This design was run with modified .lib files in place of the original ASAP7 PDK's. Gate delays, capacitances and power were changed (see the excerpt below), so these are not the results of the original ASAP7. The PDK's .lef, .gds and wire RC files are unchanged.

===== src/rtl/seq_dispenser.sv =====
`default_nettype none
// ============================================================================
// Module   : seq_dispenser
// Brief    : Double-buffered symbol dispenser for the restricted-move sequence
//            generator; pops one symbol per request, feeds back the last one.
// Revision : 1.0 - initial release
// ============================================================================
module seq_dispenser #(
    parameter int SYMW  = 2,
    parameter int NSYM  = 4,
    parameter int CHECK = 1,
    parameter int CNTW  = 16
) (
    input  logic                 clk,
    input  logic                 rst,
    input  logic [SYMW*NSYM-1:0] seq_in,
    input  logic                 seq_valid,
    output logic                 seq_ready,
    input  logic                 pop,
    output logic [SYMW-1:0]      sym,
    output logic                 sym_valid,
    output logic [SYMW-1:0]      restrict_out,
    output logic                 perm_err,
    output logic                 pop_err,
    input  logic                 err_clr,
    output logic [CNTW-1:0]      seq_done_cnt
);

    localparam int SEQW = SYMW * NSYM;
    localparam int CW   = $clog2(NSYM + 1);
    localparam logic [CW-1:0] C_NSYM = CW'(NSYM);
    localparam logic [CW-1:0] C_ONE  = CW'(1);

    logic [SEQW-1:0] r_cur;
    logic [CW-1:0]   r_cur_cnt;
    logic [SEQW-1:0] r_nxt;
    logic            r_nxt_full;
    logic [SYMW-1:0] r_restrict;
    logic            r_perm_err;
    logic            r_pop_err;
    logic [CNTW-1:0] r_done_cnt;

    logic w_accept;
    logic w_pop_ok;
    logic w_load_cur;
    logic w_dup;

    // Handshake and symbol outputs decode from registers only.
    assign sym          = r_cur[SYMW-1:0];
    assign sym_valid    = (r_cur_cnt != '0);
    assign seq_ready    = ~r_nxt_full;
    assign restrict_out = r_restrict;
    assign perm_err     = r_perm_err;
    assign pop_err      = r_pop_err;
    assign seq_done_cnt = r_done_cnt;

    assign w_accept   = seq_valid & seq_ready;
    assign w_pop_ok   = pop & sym_valid;
    assign w_load_cur = (r_cur_cnt == '0) | ((r_cur_cnt == C_ONE) & w_pop_ok);

    generate
        if (CHECK != 0) begin : g_check
            always_comb begin
                w_dup = 1'b0;
                for (int i = 0; i < NSYM; i++) begin
                    for (int j = i + 1; j < NSYM; j++) begin
                        if (seq_in[i*SYMW +: SYMW] == seq_in[j*SYMW +: SYMW]) begin
                            w_dup = 1'b1;
                        end
                    end
                end
            end
        end else begin : g_nocheck
            assign w_dup = 1'b0;
        end
    endgenerate

    always_ff @(posedge clk or posedge rst) begin
        if (rst) begin
            r_cur      <= '0;
            r_cur_cnt  <= '0;
            r_nxt      <= '0;
            r_nxt_full <= 1'b0;
            r_restrict <= '0;
            r_perm_err <= 1'b0;
            r_pop_err  <= 1'b0;
            r_done_cnt <= '0;
        end else begin
            if (w_load_cur) begin
                if (r_nxt_full) begin
                    r_cur     <= r_nxt;
                    r_cur_cnt <= C_NSYM;
                    if (w_accept) begin
                        r_nxt <= seq_in;
                    end else begin
                        r_nxt_full <= 1'b0;
                    end
                end else if (w_accept) begin
                    // Bypass: an empty dispenser loads straight from the input.
                    r_cur     <= seq_in;
                    r_cur_cnt <= C_NSYM;
                end else begin
                    r_cur_cnt <= '0;
                end
            end else begin
                if (w_pop_ok) begin
                    r_cur     <= r_cur >> SYMW;
                    r_cur_cnt <= r_cur_cnt - C_ONE;
                end
                if (w_accept) begin
                    r_nxt      <= seq_in;
                    r_nxt_full <= 1'b1;
                end
            end

            if (w_pop_ok) begin
                r_restrict <= r_cur[SYMW-1:0];
            end
            if (w_pop_ok && (r_cur_cnt == C_ONE)) begin
                r_done_cnt <= r_done_cnt + CNTW'(1);
            end

            // A new error event takes priority over a same-cycle clear.
            r_perm_err <= (r_perm_err & ~err_clr) | (w_accept & w_dup);
            r_pop_err  <= (r_pop_err & ~err_clr) | (pop & ~sym_valid);
        end
    end

endmodule
`default_nettype wire


===== config.mk =====
export PLATFORM = asap7
export DESIGN_NAME = seq_dispenser
export DESIGN_NICKNAME = d
export VERILOG_FILES = /design/src/rtl/seq_dispenser.sv
export SDC_FILE = /design/constraint.sdc
export NUM_CORES = 1
export LEC_CHECK = 0
export BUFFER_PORTS_ARGS = -buffer_cell BUFx2_ASAP7_75t_R
export CORE_ASPECT_RATIO = 1.1
export CORE_UTILIZATION = 33
export CORNER = TC
export CTS_CLUSTER_DIAMETER = 15
export DETAILED_ROUTE_END_ITERATION = 10
export REMOVE_ABC_BUFFERS = 1
export SLEW_MARGIN = 40
export SYNTH_ARGS = -nofsm -noshare
export SYNTH_HDL_FRONTEND = slang
export SYNTH_SLANG_ARGS = --single-unit
export TC_NLDM_LIB_FILES = /design/modified/asap7sc7p5t_AO_RVT_TT_nldm_211120.lib /design/modified/asap7sc7p5t_INVBUF_RVT_TT_nldm_220122.lib /design/modified/asap7sc7p5t_OA_RVT_TT_nldm_211120.lib /design/modified/asap7sc7p5t_SIMPLE_RVT_TT_nldm_211120.lib /design/modified/asap7sc7p5t_SEQ_RVT_TT_nldm_220123.lib
export TNS_END_PERCENT = 50

===== constraint.sdc =====
# times in ps, capacitances in fF
create_clock -name clk -period 460 [get_ports clk]
set_clock_uncertainty 5 [all_clocks]
set_input_delay 23 -clock clk [delete_from_list [all_inputs] [get_ports clk]]
set_output_delay 23 -clock clk [all_outputs]
set_load 3 [all_outputs]

===== asap7_excerpts/config.mk =====
# Excerpt of asap7/config.mk
# A value set with ?= is a default, which the design's own settings replace.
export DONT_USE_CELLS          = *x1p*_ASAP7* *xp*_ASAP7*
export DONT_USE_CELLS          += SDF* ICG*
export MIN_ROUTING_LAYER       ?= M2
export MIN_CLK_ROUTING_LAYER   ?= M4
export MAX_ROUTING_LAYER       ?= M7

===== asap7_excerpts/tech.lef =====
# Excerpt of asap7/lef/asap7_tech_1x_201209.lef
LAYER M2
  TYPE ROUTING ;
  DIRECTION HORIZONTAL ;
  WIDTH 0.018 ;
  PITCH 0.045 0.036 ;
END M2
LAYER M3
  TYPE ROUTING ;
  DIRECTION VERTICAL ;
  PITCH 0.036 ;
  WIDTH 0.018 ;
END M3
LAYER M4
  TYPE ROUTING ;
  DIRECTION HORIZONTAL ;
  PITCH 0.048 ;
  WIDTH 0.024 ;
END M4
LAYER M5
  TYPE ROUTING ;
  DIRECTION VERTICAL ;
  PITCH 0.048 ;
  WIDTH 0.024 ;
END M5
LAYER M6
  TYPE ROUTING ;
  DIRECTION HORIZONTAL ;
  PITCH 0.064 ;
  WIDTH 0.032 ;
END M6
LAYER M7
  TYPE ROUTING ;
  DIRECTION VERTICAL ;
  PITCH 0.064 ;
  WIDTH 0.032 ;
  TYPE ROUTING ;
  DIRECTION VERTICAL ;
END M7
# Excerpt of asap7/lef/asap7sc7p5t_28_R_1x_220121a.lef
SITE asap7sc7p5t
  CLASS CORE ;
  SIZE 0.054 BY 0.270 ;
END asap7sc7p5t

===== asap7_excerpts/setRC.tcl =====
# Excerpt of asap7/setRC.tcl
# kohm/um and fF/um, for estimates until the routed wires are extracted.
set_layer_rc -layer M2 -resistance 4.62311E-02 -capacitance 1.84542E-01
set_layer_rc -layer M3 -resistance 3.63251E-02 -capacitance 1.53955E-01
set_layer_rc -layer M4 -resistance 2.03083E-02 -capacitance 1.89434E-01
set_layer_rc -layer M5 -resistance 1.93005E-02 -capacitance 1.71593E-01
set_layer_rc -layer M6 -resistance 1.18619E-02 -capacitance 1.76146E-01
set_layer_rc -layer M7 -resistance 1.25311E-02 -capacitance 1.47030E-01
set_wire_rc -signal -resistance 3.23151E-02 -capacitance 1.73323E-01
set_wire_rc -clock -resistance 5.13971E-02 -capacitance 1.44549E-01

===== asap7_excerpts/modified/cells.lib =====
/* Modified .lib (not the original ASAP7 values) */
/* Excerpt of the modified library that the flow read. Cells: for some kinds of gate, the type with
   the most total area after synthesis of run 1. It also covers part of the worst setup path after
   layout of run 1. Delay tables are given for some arcs of that path, cut to the rows and columns
   near its slews and loads. Of an arc's conditions, only those that set its delay on the path are
   kept. The other tables are samples, cut to their first index points. Units and nominal
   conditions, the same in each file, are given once. Other cells, attributes and tables are
   omitted. */
/* /design/modified/asap7sc7p5t_AO_RVT_TT_nldm_211120.lib (modified) */
library (asap7sc7p5t_AO_RVT_TT_nldm_211120) {
  delay_model : table_lookup;
  capacitive_load_unit (1,ff);
  leakage_power_unit : "1pW";
  time_unit : "1ps";
  voltage_unit : "1V";
  input_threshold_pct_fall : 50;
  input_threshold_pct_rise : 50;
  nom_voltage : 0.7;
  output_threshold_pct_fall : 50;
  output_threshold_pct_rise : 50;
  slew_lower_threshold_pct_fall : 10;
  slew_lower_threshold_pct_rise : 10;
  slew_upper_threshold_pct_fall : 90;
  slew_upper_threshold_pct_rise : 90;
  lu_table_template (delay_template_7x7_x1) {
    variable_1 : input_net_transition;
    variable_2 : total_output_net_capacitance;
  }
  cell (AO21x1_ASAP7_75t_R) {
    area : 0.08748;
    leakage_power () {
      value : 61.8798;
    }
    pin (Y) {
      direction : output;
      function : "(A1 * A2) + (B)";
      timing () {
        related_pin : "A1";
        timing_sense : positive_unate;
        timing_type : combinational;
        cell_rise (delay_template_7x7_x1) {
          index_1 ("5, 10");
          index_2 ("0.72, 1.44, 2.88");
          values ( \
            "16.9968, 20.3328, 26.3947", \
            "18.1262, 21.4606, 27.5169" \
          );
        }
      }
    }
    pin (A1) {
      direction : input;
      capacitance : 0.472621;
    }
    pin (A2) {
      direction : input;
      capacitance : 0.484517;
    }
    pin (B) {
      direction : input;
      capacitance : 0.485126;
    }
  }
}
/* /design/modified/asap7sc7p5t_INVBUF_RVT_TT_nldm_220122.lib (modified) */
library (asap7sc7p5t_INVBUF_RVT_TT_nldm_211120) {
  lu_table_template (delay_template_7x7_x1) {
    variable_1 : input_net_transition;
    variable_2 : total_output_net_capacitance;
  }
  cell (BUFx3_ASAP7_75t_R) {
    area : 0.08748;
    pin (Y) {
      direction : output;
      function : "A";
      timing () {
        related_pin : "A";
        timing_sense : positive_unate;
        timing_type : combinational;
        cell_fall (delay_template_7x7_x1) {
          index_1 ("5, 10, 20");
          index_2 ("11.52, 23.04");
          values ( \
            "35.4232, 50.7774", \
            "37.5054, 52.8693", \
            "41.7161, 57.0658" \
          );
        }
      }
    }
    pin (A) {
      direction : input;
      capacitance : 0.579223;
    }
  }
  cell (BUFx6f_ASAP7_75t_R) {
    area : 0.1458;
    leakage_power () {
      value : 327.418;
    }
    pin (Y) {
      direction : output;
      function : "A";
    }
    pin (A) {
      direction : input;
      capacitance : 1.10664;
    }
  }
  cell (INVx1_ASAP7_75t_R) {
    area : 0.04374;
    leakage_power () {
      value : 32.23;
    }
    pin (Y) {
      direction : output;
      function : "!A";
      timing () {
        related_pin : "A";
        timing_sense : negative_unate;
        timing_type : combinational;
        cell_rise (delay_template_7x7_x1) {
          index_1 ("5, 10");
          index_2 ("0.72, 1.44, 2.88");
          values ( \
            "8.01229, 11.4158, 18.0676", \
            "10.0913, 13.4744, 20.083" \
          );
        }
      }
    }
    pin (A) {
      direction : input;
      capacitance : 0.737714;
    }
  }
}
/* /design/modified/asap7sc7p5t_OA_RVT_TT_nldm_211120.lib (modified) */
library (asap7sc7p5t_OA_RVT_TT_nldm_211120) {
  lu_table_template (delay_template_7x7_x1) {
    variable_1 : input_net_transition;
    variable_2 : total_output_net_capacitance;
  }
  cell (OA211x2_ASAP7_75t_R) {
    area : 0.11664;
    pin (Y) {
      direction : output;
      function : "(A1 * B * C) + (A2 * B * C)";
      timing () {
        related_pin : "B";
        timing_sense : positive_unate;
        timing_type : combinational;
        when : "(A1 * A2 * C)";
        cell_fall (delay_template_7x7_x1) {
          index_1 ("40, 80, 160");
          index_2 ("1.44, 2.88");
          values ( \
            "76.3645, 82.7165", \
            "98.6522, 105.18", \
            "132.603, 140.01" \
          );
        }
      }
    }
    pin (A1) {
      direction : input;
      capacitance : 0.502735;
    }
    pin (A2) {
      direction : input;
      capacitance : 0.532415;
    }
    pin (B) {
      direction : input;
      capacitance : 0.405626;
    }
    pin (C) {
      direction : input;
      capacitance : 0.416588;
    }
  }
  cell (OA21x2_ASAP7_75t_R) {
    area : 0.10206;
    leakage_power () {
      value : 96.0239;
    }
    pin (Y) {
      direction : output;
      function : "(A1 * B) + (A2 * B)";
      timing () {
        related_pin : "B";
        timing_sense : positive_unate;
        timing_type : combinational;
        when : "(A1 * !A2)";
        cell_rise (delay_template_7x7_x1) {
          index_1 ("20, 40");
          index_2 ("1.44, 2.88, 5.76");
          values ( \
            "40.3718, 46.244, 56.4542", \
            "46.8723, 52.8158, 63.1155" \
          );
        }
      }
    }
    pin (A1) {
      direction : input;
      capacitance : 0.571325;
    }
    pin (A2) {
      direction : input;
      capacitance : 0.602438;
    }
    pin (B) {
      direction : input;
      capacitance : 0.589834;
    }
  }
}
/* /design/modified/asap7sc7p5t_SIMPLE_RVT_TT_nldm_211120.lib (modified) */
library (asap7sc7p5t_SIMPLE_RVT_TT_nldm_211120) {
  lu_table_template (delay_template_7x7_x1) {
    variable_1 : input_net_transition;
    variable_2 : total_output_net_capacitance;
  }
  power_lut_template (power_template_7x7_x1) {
    variable_1 : input_transition_time;
    variable_2 : total_output_net_capacitance;
  }
  cell (AND2x2_ASAP7_75t_R) {
    area : 0.08748;
    leakage_power () {
      value : 68.9016;
    }
    pin (Y) {
      direction : output;
      function : "(A * B)";
      timing () {
        related_pin : "A";
        timing_sense : positive_unate;
        timing_type : combinational;
        cell_rise (delay_template_7x7_x1) {
          index_1 ("5, 10");
          index_2 ("1.44, 2.88");
          values ( \
            "22.5648, 26.7258", \
            "23.9714, 28.1198" \
          );
        }
      }
    }
    pin (A) {
      direction : input;
      capacitance : 0.517159;
    }
    pin (B) {
      direction : input;
      capacitance : 0.563165;
    }
  }
  cell (NAND2x1_ASAP7_75t_R) {
    area : 0.08748;
    leakage_power () {
      value : 52.9166;
    }
    pin (Y) {
      direction : output;
      function : "(!A) + (!B)";
      timing () {
        related_pin : "B";
        timing_sense : negative_unate;
        timing_type : combinational;
        cell_rise (delay_template_7x7_x1) {
          index_1 ("40, 80, 160");
          index_2 ("0.72, 1.44, 2.88");
          values ( \
            "25.5973, 32.4177, 43.0361", \
            "34.7799, 44.203, 58.5878", \
            "48.2345, 60.8996, 80.6723" \
          );
        }
      }
      internal_power () {
        related_pin : "B";
        rise_power (power_template_7x7_x1) {
          index_1 ("5, 10, 20");
          index_2 ("0.72, 1.44, 2.88");
          values ( \
            "0.182261, 0.189512, 0.195384", \
            "0.175091, 0.180771, 0.187342", \
            "0.167998, 0.17232, 0.178867" \
          );
        }
      }
    }
    pin (A) {
      direction : input;
      capacitance : 1.0793;
    }
    pin (B) {
      direction : input;
      capacitance : 1.07946;
    }
  }
  cell (NOR2x1_ASAP7_75t_R) {
    area : 0.08748;
    leakage_power () {
      value : 66.4709;
    }
    pin (Y) {
      direction : output;
      function : "(!A * !B)";
      timing () {
        related_pin : "A";
        timing_sense : negative_unate;
        timing_type : combinational;
        cell_rise (delay_template_7x7_x1) {
          index_1 ("5, 10, 20");
          index_2 ("0.72, 1.44");
          values ( \
            "13.9592, 18.179", \
            "16.2207, 20.4739", \
            "19.8113, 24.544" \
          );
        }
      }
    }
    pin (A) {
      direction : input;
      capacitance : 0.86117;
    }
    pin (B) {
      direction : input;
      capacitance : 0.874775;
    }
  }
  cell (OR3x1_ASAP7_75t_R) {
    area : 0.08748;
    leakage_power () {
      value : 55.3204;
    }
    pin (Y) {
      direction : output;
      function : "(A) + (B) + (C)";
      timing () {
        related_pin : "C";
        timing_sense : positive_unate;
        timing_type : combinational;
        cell_fall (delay_template_7x7_x1) {
          index_1 ("20, 40, 80");
          index_2 ("0.72, 1.44");
          values ( \
            "45.4973, 50.7413", \
            "50.8816, 56.1773", \
            "58.5913, 64.112" \
          );
        }
      }
    }
    pin (A) {
      direction : input;
      capacitance : 0.561934;
    }
    pin (B) {
      direction : input;
      capacitance : 0.525409;
    }
    pin (C) {
      direction : input;
      capacitance : 0.525681;
    }
  }
  cell (TIEHIx1_ASAP7_75t_R) {
    area : 0.04374;
    leakage_power () {
      value : 0.403343;
    }
    pin (H) {
      direction : output;
      function : "1";
    }
  }
  cell (XNOR2x2_ASAP7_75t_R) {
    area : 0.16038;
    leakage_power () {
      value : 134.826;
    }
    pin (Y) {
      direction : output;
      function : "(A * B) + (!A * !B)";
      timing () {
        related_pin : "A";
        timing_sense : positive_unate;
        timing_type : combinational;
        when : "B";
        cell_rise (delay_template_7x7_x1) {
          index_1 ("5, 10, 20");
          index_2 ("1.44, 2.88");
          values ( \
            "35.5271, 41.5228", \
            "37.4003, 43.3952", \
            "41.0476, 47.0227" \
          );
        }
      }
      internal_power () {
        related_pin : "B";
        when : "!A";
        rise_power (power_template_7x7_x1) {
          index_1 ("5, 10");
          index_2 ("1.44, 2.88");
          values ( \
            "0.489691, 0.497529", \
            "0.485732, 0.493245" \
          );
        }
      }
    }
    pin (A) {
      direction : input;
      capacitance : 0.855936;
    }
    pin (B) {
      direction : input;
      capacitance : 0.827506;
    }
  }
}
/* /design/modified/asap7sc7p5t_SEQ_RVT_TT_nldm_220123.lib (modified) */
library (asap7sc7p5t_SEQ_RVT_TT_nldm_220123) {
  lu_table_template (delay_template_7x7) {
    variable_1 : input_net_transition;
    variable_2 : total_output_net_capacitance;
  }
  power_lut_template (passive_power_template_7x1) {
    variable_1 : input_transition_time;
  }
  cell (DFFASRHQNx1_ASAP7_75t_R) {
    area : 0.37908;
    leakage_power () {
      value : 242.386;
    }
    pin (QN) {
      direction : output;
      function : "IQN";
      timing () {
        related_pin : "CLK";
        timing_sense : non_unate;
        timing_type : rising_edge;
        cell_fall (delay_template_7x7) {
          index_1 ("40, 80, 160");
          index_2 ("1.44, 2.88, 5.76, 11.52");
          values ( \
            "106.078, 120.08, 140.77, 174.091", \
            "118.734, 132.74, 153.436, 186.762", \
            "136.017, 150.003, 170.7, 203.998" \
          );
        }
      }
    }
    pin (CLK) {
      direction : input;
      capacitance : 0.425867;
      internal_power () {
        when : "(!D * !RESETN * !SETN * !QN)";
        rise_power (passive_power_template_7x1) {
          index_1 ("5, 10");
          values ( \
            "0.19492, 0.192799" \
          );
        }
      }
    }
    pin (D) {
      direction : input;
      capacitance : 0.516745;
    }
    pin (RESETN) {
      direction : input;
      capacitance : 0.680607;
    }
    pin (SETN) {
      direction : input;
      capacitance : 0.993094;
    }
    ff (IQN,IQNN) {
      clear : "!SETN";
      clocked_on : "CLK";
      next_state : "!D";
      preset : "!RESETN";
    }
  }
}

The following results are with the modified .lib, not the original.
* Use of the excerpt's cells after synthesis of run 1
Instances and area:
- DFFASRHQNx1 | count 40, total area 15.163 sq um
- XNOR2x2 | count 16, total area 2.566 sq um
- NAND2x1 | count 22, total area 1.925 sq um
- OA21x2 | count 15, total area 1.531 sq um
- INVx1 | count 29, total area 1.268 sq um
- NOR2x1 | count 11, total area 0.962 sq um
- OR3x1 | count 11, total area 0.962 sq um
- OA211x2 | count 7, total area 0.816 sq um
- AO21x1 | count 7, total area 0.612 sq um
- AND2x2 | count 5, total area 0.437 sq um
- BUFx6f | count 3, total area 0.437 sq um
- BUFx3 | count 4, total area 0.350 sq um
- TIEHIx1 | count 1, total area 0.044 sq um
- types not in the excerpt (17) | count 44, total area 6.167 sq um
- total | count 215, total area 33.242 sq um

* Slew, load and delay along the final worst setup path of run 1
Loads are pin plus wire capacitance. Wire resistance can move a delay away from a plain table lookup.
Launch: kind register to register, launch clock arrival 64.9 ps
Arcs:
- DFFASRHQNx1 | pins CLK -> QN, edge in and out rise -> fall, input wire delay 0.0 ps, slew at the input 42.3 ps, fanout 6, load 5.05 fF, cell delay 136.1 ps
- OA211x2 | pins B -> Y, edge in and out fall -> fall, input wire delay 0.3 ps, slew at the input 83.8 ps, fanout 2, load 1.33 fF, cell delay 99.7 ps
- OR3x1 | pins C -> Y, edge in and out fall -> fall, input wire delay 0.1 ps, slew at the input 26.1 ps, fanout 1, load 0.74 fF, cell delay 47.3 ps
- BUFx3 | pins A -> Y, edge in and out fall -> fall, input wire delay 0.1 ps, slew at the input 18.4 ps, fanout 16, load 15.29 fF, cell delay 45.0 ps
- NAND2x1 | pins B -> Y, edge in and out fall -> rise, input wire delay 2.2 ps, slew at the input 50.5 ps, fanout 1, load 0.70 fF, cell delay 27.7 ps
- OA21x2 | pins B -> Y, edge in and out rise -> rise, input wire delay 0.1 ps, slew at the input 33.4 ps, fanout 1, load 0.70 fF, cell delay 41.7 ps
At the end point: arrival time 465.3 ps, required time 495.9 ps, setup slack 30.6 ps

The following results are with the modified .lib, not the original.
==> results of run 1 <==
-- layout make-up --
cell class / count / area, um2 / area share
multi-input combinational: 131 / 15.2 / 0.374
sequential: 40 / 15.2 / 0.372
timing repair buffer: 61 / 4.56 / 0.112
tap: 76 / 2.22 / 0.0544
tie: 40 / 1.75 / 0.0429
inverter: 29 / 1.28 / 0.0315
clock buffer: 6 / 0.437 / 0.0107
clock inverter: 2 / 0.117 / 0.00286
-- worst max-delay path by stage --
stage,start,endpoint,slack (ps),cells after the start
global placement,r_cur_cnt[2],r_nxt[1],43,5
floorplan,r_cur_cnt[1],r_nxt[0],-53,4
detailed placement,r_cur_cnt[2],r_nxt[3],38,5
global route,r_cur_cnt[2],r_nxt[3],17,5
finish,r_cur_cnt[2],r_nxt[1],31,5
CTS,r_cur_cnt[2],r_nxt[3],27,5
-- flip-flops by register name, summed over array words and instances (netlist names) --
name and count:
seq_done_cnt 16, r_cur 8, r_nxt 8, r_cur_cnt 3, restrict_out 2, perm_err 1
pop_err 1, r_nxt_full 1
-- synth_stat cells --
| master | instances | share of area |
|---|---|---|
| AO221x1_ASAP7_75t_R | 1 | 0.0044 |
| OR3x1_ASAP7_75t_R | 11 | 0.029 |
| OAI21x1_ASAP7_75t_R | 5 | 0.018 |
| BUFx2_ASAP7_75t_R | 5 | 0.011 |
| NOR2x1_ASAP7_75t_R | 11 | 0.029 |
| INVx1_ASAP7_75t_R | 29 | 0.038 |
| BUFx12f_ASAP7_75t_R | 1 | 0.0079 |
| NOR3x1_ASAP7_75t_R | 1 | 0.0048 |
| AOI211x1_ASAP7_75t_R | 1 | 0.0053 |
| OA31x2_ASAP7_75t_R | 6 | 0.039 |
| OA211x2_ASAP7_75t_R | 7 | 0.025 |
| BUFx3_ASAP7_75t_R | 4 | 0.011 |
| BUFx6f_ASAP7_75t_R | 3 | 0.013 |
| XNOR2x2_ASAP7_75t_R | 16 | 0.077 |
| XNOR2x1_ASAP7_75t_R | 6 | 0.032 |
| AND2x2_ASAP7_75t_R | 5 | 0.013 |
| OAI22x1_ASAP7_75t_R | 1 | 0.0044 |
| OR5x1_ASAP7_75t_R | 2 | 0.0070 |
| OR4x1_ASAP7_75t_R | 4 | 0.012 |
| OA21x2_ASAP7_75t_R | 15 | 0.046 |
| AO222x2_ASAP7_75t_R | 1 | 0.0053 |
| DFFASRHQNx1_ASAP7_75t_R | 40 | 0.46 |
| OR2x2_ASAP7_75t_R | 2 | 0.0053 |
| AO32x1_ASAP7_75t_R | 1 | 0.0035 |
| AOI21x1_ASAP7_75t_R | 5 | 0.018 |
| AO21x1_ASAP7_75t_R | 7 | 0.018 |
| NAND3x1_ASAP7_75t_R | 1 | 0.0048 |
| NAND2x1_ASAP7_75t_R | 22 | 0.058 |
| BUFx4f_ASAP7_75t_R | 1 | 0.0035 |
| TIEHIx1_ASAP7_75t_R | 1 | 0.0013 |
-- metal layers --
layer	up-vias	global-route usage
M1	836	-
M2	1213	0.106
M3	85	0.106
M4	15	0.0239
M5	0	0.0117
M6	0	0
M7	-	0
-- per-stage QoR --
step	TNS, ps	hold slack, ps	power (mW)	setup slack (ps)	instance area (um2)
after floorplan	-427	10.6	0.308	-53.3	33.4
after global routing	0	0.977	0.428	17.3	40.8
after CTS	0	0.574	0.413	26.9	40.8
after detailed placement	0	33.3	0.361	38.2	39.0
after global placement	0	40.0	0.359	42.8	39.0
final	0	3.49	0.409	30.6	40.8
-- power by group through the flow --
stage	combinational (mW)	clock, mW	sequential, mW
after floorplan	0.158	0	0.150
after global placement	0.209	0	0.150
after detailed placement	0.211	0	0.150
after CTS	0.215	0.0505	0.148
after global routing	0.224	0.0527	0.151
final	0.213	0.0492	0.147
-- worst max-delay path, cell delays in order, from the launching register on --
cell,delay (ps)
DFFASRHQNx1_ASAP7_75t_R,136
OA211x2_ASAP7_75t_R,100
OR3x1_ASAP7_75t_R,47
BUFx3_ASAP7_75t_R,45
NAND2x1_ASAP7_75t_R,28
OA21x2_ASAP7_75t_R,42
-- cells in the final DEF, fill, tap and decap left out --
master and instances:
OA31x2_ASAP7_75t_R 6, NAND2x1_ASAP7_75t_R 22, TIEHIx1_ASAP7_75t_R 40, XNOR2x2_ASAP7_75t_R 16
AO32x1_ASAP7_75t_R 1, NAND3x1_ASAP7_75t_R 1, BUFx3_ASAP7_75t_R 8, AO222x2_ASAP7_75t_R 1
DFFASRHQNx1_ASAP7_75t_R 40, OA21x2_ASAP7_75t_R 15, OR4x1_ASAP7_75t_R 4, OR3x1_ASAP7_75t_R 11
BUFx2_ASAP7_75t_R 59, OA211x2_ASAP7_75t_R 7, AO21x1_ASAP7_75t_R 7, NOR2x1_ASAP7_75t_R 11
OAI22x1_ASAP7_75t_R 1, OR2x2_ASAP7_75t_R 2, INVx1_ASAP7_75t_R 28, AO221x1_ASAP7_75t_R 1
OR5x1_ASAP7_75t_R 2, XNOR2x1_ASAP7_75t_R 6, INVx2_ASAP7_75t_R 3, AOI21x1_ASAP7_75t_R 5
AND2x2_ASAP7_75t_R 5, AOI211x1_ASAP7_75t_R 1, OAI21x1_ASAP7_75t_R 5, NOR3x1_ASAP7_75t_R 1
-- cells by family after synthesis --
| logic type | after synthesis | share of synthesized area |
|---|---|---|
| AND/OR/NAND/NOR | 59 | 0.163 |
| AO/OA/AOI/OAI | 50 | 0.186 |
| buffers and inverters | 43 | 0.0842 |
| flip-flops | 40 | 0.456 |
| XOR/XNOR | 22 | 0.109 |
| other | 1 | 0.00132 |
==> PnR_summary.wiki, run 1 <==
{| class="wikitable"
! Metric !! Value
|-
| Status || finished clean
|-
| Filler-free cell count of the finished design || 385
|-
| Routed wire length on M4 || 46 um
|-
| Maximum clock frequency || between 2000 and 2500 MHz
|-
| Comb power frac || 0.520
|-
| Count of antenna diodes in the layout || 0
|-
| Power spent charging and discharging nets || ~0.17 mW
|-
| Routed wire per std cell || 1.47 um
|-
| Number of setup violations in the final report || 0
|-
| Final Critical Period || roughly 430 ps
|-
| Pre-Repair DR Iteration Count || 2
|-
| DRT iter0 DRCs || between 40 and 50
|-
| Root cell of the clock tree || BUFx2_ASAP7_75t_R
|-
| Detailed-route via count || 2,149
|-
| Startpoint of the worst register-to-register path || r_cur_cnt[2]
|-
| Worst-margin pin slew || roughly 140 ps
|-
| Number of resized instances in the post-cts repair step || 0
|-
| Antenna-violating nets left || 0
|-
| Number of global-route vias before repair || ~2,100
|-
| R2R depth || 5
|-
| Share of layout cells above drive strength 1 || 0.395
|-
| Final period util || 0.933
|-
| Required time of the critical path || between 400 and 500 ps
|-
| Total clock buffers created by CTS || 5
|-
| Power per standard cell area || roughly 10,000 nW/um2
|-
| Top routing layer in use || M5
|-
| Clock sink count || 40
|-
| Drt drc || 0
|-
| Final nets || around 320
|-
| Synthesized cell area || 33.2 um2
|-
| Max cap viols || 0
|-
| IR Drop Worst-Case VDD || roughly 2400 uV
|-
| Total of flip-flops plus latches after synthesis || 40
|-
| Setup fix buffers added after clock tree synthesis || 0
|-
| Clock latency on the worst-skew pair || about 66 ps
|-
| Number of fillers in the final layout || slightly above 500
|-
| Reg power frac || 0.360
|-
| Sequential cell area fraction in the yosys report || 0.456
|-
| H-tree depth || 2
|-
| Tightest Hold Check Type || in2async
|-
| M2 Wirelength || about 220 um
|-
| GR Overflow Total || 0
|-
| Overall fraction of global-route tracks in use || 0.0508
|-
| Number of warnings reported in the yosys synthesis log || 1
|-
| Clock tree from TritonCTS || done
|-
| Relative slew slack || 0.564
|-
| Netlist cell types || 30
|-
| Global-route wire length before repair || approximately 960 um
|-
| Die area || about 140 um2
|-
| CP Capture Type || flop
|-
| Clk buf depth || 2
|-
| Std-Cell Core Area || about 98 um2
|-
| Share of total power in the clock network || 0.120
|-
| Number of port buffers || 36
|-
| Final Routed Wirelength || 565 um
|-
| Clock-pin slew on the worst setup and hold paths || approximately 43 ps
|-
| Die height || 12.5 um
|-
| Cell-internal power || 0.241 mW
|-
| Worst EP arrival || 465 ps
|-
| Number of I/O pins || 37
|-
| Largest net degree at the start of global routing || 22
|-
| Endpoint of the lowest-slack register-to-register path || r_nxt[1]
|-
| Layout area overhead || 22.6%
|-
| Row count || 38
|-
| Width of the chip || 11.6 um
|-
| Initial standard-cell utilization of the core || 0.341
|-
| Cell count after synthesis || ~220
|-
| Critical-path maximum fanout || 16
|-
| Placed cells || 360
|-
| Internal reg-to-reg setup slack || 31 ps
|-
| Half-perimeter wire length of the detailed placement result || 436 um
|-
| Switching part of the total power || 0.410
|-
| M3 wire length || 282 um
|-
| Kind of start point of the critical path || flop
|-
| Average vias per placed instance || around 5.6
|-
| Avg Cell Area, Syn || 0.155 um2
|-
| Number of pins exceeding their max-slew limit in the final report || 0
|-
| Post-layout util || 0.418
|-
| CTS hold repair buffers || 17
|-
| Fin. Hold Viols || 0
|-
| Leakage power of the design || between 15 and 20 nW
|-
| Routability congestion estimate || roughly 0.50
|-
| Type of the worst setup path || reg2reg
|-
| Setup repair after global routing missed its margin || no
|}
Power figures use the tool's default switching activity.
==> run 2, diff against run 1 <==
Settings changed: CORE_UTILIZATION 33 to 47, PLACE_DENSITY set to 0.69.
The following results are with the modified .lib, not the original.
==> run 2 against run 1 <==
Net effect:
- register-to-register slack worse by 14 ps
- largest cell class unchanged
- cell count shrank 3.6%
- non-clock buffer count down 1
- critical endpoint is now r_cur[4]
==> PnR_summary.wiki, run 2 (synthesized netlist as in run 1, its figures left out) <==
{| class="wikitable"
! Metric !! Value
|-
| Status || finished clean
|-
| M2 Wirelength || 223 um (-0.45%)
|-
| Leakage power of the design || 17.3 nW (+0.72%)
|-
| Critical-path maximum fanout || 13 (-3)
|-
| Sum of buffers and inverters on the critical path || 0 (-1)
|-
| Average vias per placed instance || 5.73 (+2.7%)
|-
| IR Drop Worst-Case VDD || 2200 uV (-6.6%)
|-
| Relative slew slack || 0.576 (+0.0117)
|-
| Cell-internal power || 0.253 mW (+5.1%)
|-
| Commonest cells after routing, fill and taps aside || BUFx2_ASAP7_75t_R (58), DFFASRHQNx1_ASAP7_75t_R (40), TIEHIx1_ASAP7_75t_R (40)
|-
| H-tree depth || 2 (unchanged)
|-
| Placed cells || 347 (-3.6%)
|-
| Max cap viols || 0 (unchanged)
|-
| Clock tree from TritonCTS || done
|-
| Global-route wire length before repair || 953 um (-0.42%)
|-
| DRT iter0 DRCs || 17 (-63%)
|-
| Number of fillers in the final layout || 409 (-19%)
|-
| Setup total negative slack || 0 ps (unchanged)
|-
| Width of the chip || 10.0 um (-13%)
|-
| Total clock buffers created by CTS || 5 (unchanged)
|-
| Routed wire per std cell || 1.49 um (+1.6%)
|-
| Reg power frac || 0.354 (-0.006)
|-
| Number of global-route vias before repair || 2,079 (+0.53%)
|-
| Kind of start point of the critical path || flop
|-
| Switching part of the total power || 0.394 (-0.0162)
|-
| Pre-Repair DR Iteration Count || 3 (+1)
|-
| Detailed-route via count || 2,126 (-1.1%)
|-
| Placed Instance Area || 38.5 um2 (-1.1%)
|-
| Clock latency on the worst-skew pair || 63 ps (-2 ps)
|-
| Routability congestion estimate || 0.558 (+12%)
|-
| CP max stage cell || DFFASRHQNx1_ASAP7_75t_R
|-
| Initial standard-cell utilization of the core || 0.481 (+0.141)
|-
| Half-perimeter wire length of the detailed placement result || 406 um (-6.8%)
|-
| Final period util || 0.963 (+0.0297)
|-
| Worst-margin pin slew || 136 ps (-3.74 ps)
|-
| Power spent charging and discharging nets || 0.165 mW (-1.8%)
|-
| Number of port buffers || 36 (unchanged)
|-
| Final instance area || 40.5 um2 (-0.68%)
|-
| Worst EP arrival || 473 ps (+8 ps)
|-
| Setup repair after global routing missed its margin || no
|-
| Power after layout || 0.418 mW (+2.3%)
|-
| Clk buf depth || 2 (unchanged)
|-
| Largest net degree at the start of global routing || 25 (+14%)
|-
| Share of total power in the clock network || 0.143 (+0.023)
|-
| Row count || 32 (-16%)
|-
| Number of flip-flops in the largest register || 16 (unchanged)
|-
| M3 wire length || 264 um (-6.4%)
|-
| Comb power frac || 0.504 (-0.016)
|-
| Family of cells with the greatest summed delay on the critical path || compound AO/OA/AOI/OAI gates
|-
| Tightest Hold Check Type || in2async
|-
| Drt drc || 0 (unchanged)
|-
| Required time of the critical path || 490 ps (-6 ps)
|-
| Die height || 10.8 um (-14%)
|-
| Final nets || 320 (-0.31%)
|-
| Power per standard cell area || 10,300 nW/um2 (+3.0%)
|-
| GR Overflow Total || 0 (unchanged)
|-
| Post-layout util || 0.586 (+0.168)
|-
| Fin. Hold Viols || 0 (unchanged)
|-
| Cell breakdown of the critical path || NAND3x1 -> AO32x1 -> OA31x2
|-
| CP Capture Type || flop
|-
| Type of the worst setup path || reg2reg
|-
| Routed wire length on M4 || 45 um (-2.2%)
|-
| Filler-free cell count of the finished design || 371 (-3.6%)
|-
| Number of setup violations in the final report || 0 (unchanged)
|-
| Layout area overhead || 21.8%
|-
| Maximum clock frequency || 2260 MHz (-3.1%)
|-
| Number of pins exceeding their max-slew limit in the final report || 0 (unchanged)
|-
| Stage delay of the slowest cell on the critical path || 139 ps (+3 ps)
|-
| Final Critical Period || 443 ps (+13.7 ps)
|-
| Share of layout cells above drive strength 1 || 0.391 (-0.00394)
|-
| Std-Cell Core Area || 69.1 um2 (-29%)
|-
| Clock sink count || 40 (unchanged)
|-
| Antenna-violating nets left || 0 (unchanged)
|-
| Number of I/O pins || 37 (unchanged)
|-
| Overall fraction of global-route tracks in use || 0.0684 (+0.0176)
|-
| Die area || 108 um2 (-25%)
|-
| Final Routed Wirelength || 553 um (-2.1%)
|-
| Clock-pin slew on the worst setup and hold paths || 40 ps (-3 ps)
|-
| Commonest non-fill, non-tap cell in the layout || BUFx2_ASAP7_75t_R
|-
| Count of antenna diodes in the layout || 0 (unchanged)
|-
| Root cell of the clock tree || BUFx2_ASAP7_75t_R
|}
[run 2: path summary, 6_finish.rpt]
kind | from | endpoint | slack [ps] | cells past startpoint
setup reg to reg | r_cur_cnt[1] | r_cur[4] | 17 | 3
hold reg to reg | r_cur[6] | r_cur[6] | 77 | 1
min in group clk | seq_valid | perm_err | 8 | 4
setup / recovery | r_cur_cnt[1] | r_cur[4] | 17 | 3
max in group asynchronous | rst | seq_done_cnt[13] | 386 | 5
hold / removal | rst | r_cur_cnt[0] | 6 | 5
[run 2: what timing repair did]
action / CTS / global route
resized for setup: 0 / 0
setup buffers: 0 / 0
hold buffers: 17 / 0
hold endpoints to repair: 41 / 0
[run 2: per-stage QoR]
step | worst slack [ps] | hold WS (ps)
after global placement | 24.3 | 39.1
after detailed placement | 18.9 | 37.5
after global routing | 4.08 | 3.56
after floorplan | -53.3 | 10.6
after CTS | 15.8 | 4.63
final | 17.0 | 6.21
[run 2: routing by layer]
layer / global-route usage / part of all wire / vias up
M1: - / - / 832
M2: 0.159 / 0.40 / 1174
M3: 0.133 / 0.48 / 98
M4: 0.0201 / 0.081 / 22
M5: 0.0236 / 0.036 / 0
M6: 0 / 0 / 0
M7: 0 / 0 / -
[run 2: layout make-up]
cell class	count	area, um2	area share
timing repair buffer	60	4.48	0.111
sequential	40	15.2	0.375
inverter	29	1.28	0.0317
multi-input combinational	131	15.2	0.376
tap	64	1.87	0.0461
clock buffer	7	0.714	0.0176
tie	40	1.75	0.0432
[run 2: power by group through the flow]
| stage | sequential [mW] | clock (mW) | combinational, mW |
|---|---|---|---|
| final | 0.148 | 0.0597 | 0.211 |
| after floorplan | 0.150 | 0 | 0.158 |
| after CTS | 0.148 | 0.0613 | 0.212 |
| after detailed placement | 0.151 | 0 | 0.208 |
| after global routing | 0.151 | 0.0642 | 0.222 |
| after global placement | 0.151 | 0 | 0.206 |
[run 2: worst reg2reg max path, stage by stage, from the launching register on]
cell	delay, ps
DFFASRHQNx1_ASAP7_75t_R	139
NAND3x1_ASAP7_75t_R	80
AO32x1_ASAP7_75t_R	99
OA31x2_ASAP7_75t_R	93
==> run 3, diff against run 2 <==
Settings changed: PLACE_DENSITY 0.69 to 0.75.
The following results are with the modified .lib, not the original.
==> run 3 against run 2 <==
Net effect:
- power is 7.0% higher
- worst setup slack better by 2.2 ps
- core utilization up 0.89 points
- register-to-register slack gained 2 ps
- via count up 2.1%
- global-route usage shrank 0.23 points
- sequential power is essentially flat
- non-clock buffer count rose by 2
- cell area is 1.5% higher
- clock power rose by 50%
==> PnR_summary.wiki, run 3 (synthesized netlist as in run 1, its figures left out) <==
{| class="wikitable"
! Metric !! Value
|-
| Internal reg-to-reg setup slack || 19 ps (+2 ps)
|-
| End point of the worst hold path || r_nxt[0]
|-
| Final worst-path setup slack || 19.2 ps (+2.21 ps)
|-
| Final Routed Wirelength || 542 um (-2.0%)
|-
| Final instance area || 41.1 um2 (+1.5%)
|-
| Pre-Repair DR Iteration Count || 2 (-1)
|-
| Number of port buffers || 36 (unchanged)
|-
| Routability congestion estimate || 0.521 (-6.6%)
|-
| Clock latency on the worst-skew pair || 66 ps (+3 ps)
|-
| Number of pins exceeding their max-slew limit in the final report || 0 (unchanged)
|-
| Root cell of the clock tree || BUFx2_ASAP7_75t_R
|-
| Placed cells || 347 (unchanged)
|-
| Post-layout util || 0.595 (+0.00887)
|-
| H-tree depth || 2 (unchanged)
|-
| Number of flip-flops in the largest register || 16 (unchanged)
|-
| Std-Cell Core Area || 69.1 um2 (unchanged)
|-
| Number of I/O pins || 37 (unchanged)
|-
| Half-perimeter wire length of the detailed placement result || 401 um (-1.3%)
|-
| Share of layout cells above drive strength 1 || 0.397 (+0.00589)
|-
| Power after layout || 0.447 mW (+7.0%)
|-
| Number of fillers in the final layout || 393 (-3.9%)
|-
| DRT iter0 DRCs || 23 (+6)
|-
| R2R depth || 5 (+2)
|-
| Overall fraction of global-route tracks in use || 0.0661 (-0.00228)
|-
| Routed wire per std cell || 1.45 um (-2.8%)
|-
| Worst hold margin || 5.57 ps (-0.642 ps)
|-
| Leakage power of the design || 18.1 nW (+4.5%)
|-
| Worst-margin pin slew || 169 ps (+33.4 ps)
|-
| Fin. Hold Viols || 0 (unchanged)
|-
| Startpoint of the worst register-to-register path || r_cur_cnt[1]
|-
| IR Drop Worst-Case VDD || 2370 uV (+7.6%)
|-
| Filler-free cell count of the finished design || 374 (+0.81%)
|-
| Clk buf depth || 2 (unchanged)
|-
| Count of antenna diodes in the layout || 0 (unchanged)
|-
| Clock-pin slew on the worst setup and hold paths || 45 ps (+4 ps)
|-
| Average vias per placed instance || 5.80 (+1.3%)
|-
| Power per standard cell area || 10,900 nW/um2 (+5.4%)
|-
| Width of the chip || 10.0 um (unchanged)
|-
| Number of resized instances in the post-cts repair step || 0 (unchanged)
|-
| Tightest Hold Check Type || in2reg
|-
| Detailed-route via count || 2,170 (+2.1%)
|-
| Setup total negative slack || 0 ps (unchanged)
|-
| Commonest non-fill, non-tap cell in the layout || BUFx2_ASAP7_75t_R
|-
| Type of the worst setup path || reg2reg
|-
| Commonest cells after routing, fill and taps aside || BUFx2_ASAP7_75t_R (60), DFFASRHQNx1_ASAP7_75t_R (40), TIEHIx1_ASAP7_75t_R (40)
|-
| Clock tree from TritonCTS || done
|-
| Clock sink count || 40 (unchanged)
|-
| Worst hold path stage count || 3
|-
| CP Capture Type || flop
|-
| Setup repair after global routing missed its margin || no
|-
| Max cap viols || 0 (unchanged)
|-
| Row count || 32 (unchanged)
|-
| Number of global-route vias before repair || 2,058 (-1.0%)
|-
| Number of setup violations in the final report || 0 (unchanged)
|-
| Worst min-delay path startpoint || seq_in[0]
|-
| Routed wire length on M4 || 45 um (unchanged)
|-
| M2 Wirelength || 210 um (-5.8%)
|-
| Die height || 10.8 um (unchanged)
|-
| Die area || 108 um2 (unchanged)
|-
| Relative slew slack || 0.471 (-0.104)
|-
| Endpoint of the lowest-slack register-to-register path || r_nxt[5]
|-
| Final Critical Period || 441 ps (-2.21 ps)
|-
| Total clock buffers created by CTS || 5 (unchanged)
|-
| Final period util || 0.958 (-0.00481)
|-
| Worst setup path start || r_cur_cnt[1]
|-
| Maximum clock frequency || 2270 MHz (+0.50%)
|-
| Worst EP arrival || 477 ps (+3 ps)
|-
| M3 wire length || 261 um (-1.1%)
|-
| Drt drc || 0 (unchanged)
|-
| Placed Instance Area || 38.5 um2 (unchanged)
|-
| Initial standard-cell utilization of the core || 0.481 (unchanged)
|-
| GR Overflow Total || 0 (unchanged)
|-
| Final nets || 322 (+0.63%)
|-
| Critical-path maximum fanout || 16 (+3)
|-
| Global-route wire length before repair || 919 um (-3.6%)
|-
| Required time of the critical path || 496 ps (+5 ps)
|-
| Largest net degree at the start of global routing || 25 (unchanged)
|-
| Antenna-violating nets left || 0 (unchanged)
|-
| Status || finished clean
|-
| Post-placement setup slack || 26.0 ps (+7.08 ps)
|-
| Layout area overhead || 23.6%
|-
| Kind of start point of the critical path || flop
|}
run 3: cell count changes in the layout (fill, tap and decap cells not counted):
| cell | before | now |
|---|---|---|
| BUFx2_ASAP7_75t_R | 58 | 60 |
| BUFx16f_ASAP7_75t_R | 0 | 2 |
| BUFx8_ASAP7_75t_R | 2 | 1 |
run 3: layout make-up:
type	count	area [um2]	share of cell area
Multi-Input combinational cell	131	15.2	0.371
Sequential cell	40	15.2	0.369
Timing Repair Buffer	62	4.62	0.112
Tap cell	64	1.87	0.0454
Tie cell	40	1.75	0.0426
Inverter	29	1.28	0.0312
Clock buffer	8	1.18	0.0287
run 3: where the power goes:
part / internal (mW) / switching [mW]
Combinational: 0.112 / 0.0965
Clock: 0.0560 / 0.0337
Sequential: 0.111 / 0.0386
run 3: worst max-delay path, stage by stage, from the launching register on:
cell and delay (ps):
DFFASRHQNx1_ASAP7_75t_R 141, OA211x2_ASAP7_75t_R 105, OR3x1_ASAP7_75t_R 47, BUFx3_ASAP7_75t_R 44, NAND2x1_ASAP7_75t_R 28, OA21x2_ASAP7_75t_R 42
run 3: per-layer routing:
metal | part of all wire | up-vias | track usage
M4 | 0.083 | 22 | 0.0209
M2 | 0.39 | 1209 | 0.149
M6 | 0 | 0 | 0
M5 | 0.044 | 0 | 0.0264
M7 | 0 | - | 0
M3 | 0.48 | 99 | 0.128
M1 | - | 840 | -
run 3: worst max path at each step:
stage	end	slack, ps	cells after the start
after floorplan	r_nxt[0]	-53	4
after global routing	r_nxt[3]	4	5
after detailed placement	r_nxt[6]	26	5
after global placement	r_cur[5]	32	3
final	r_nxt[5]	19	5
after CTS	r_nxt[4]	18	5
run 3: timing repair:
| item | CTS | global route |
|---|---|---|
| hold buffers | 17 | 2 |
| endpoints found under the hold margin | 41 | 6 |
| setup buffers | 0 | 0 |
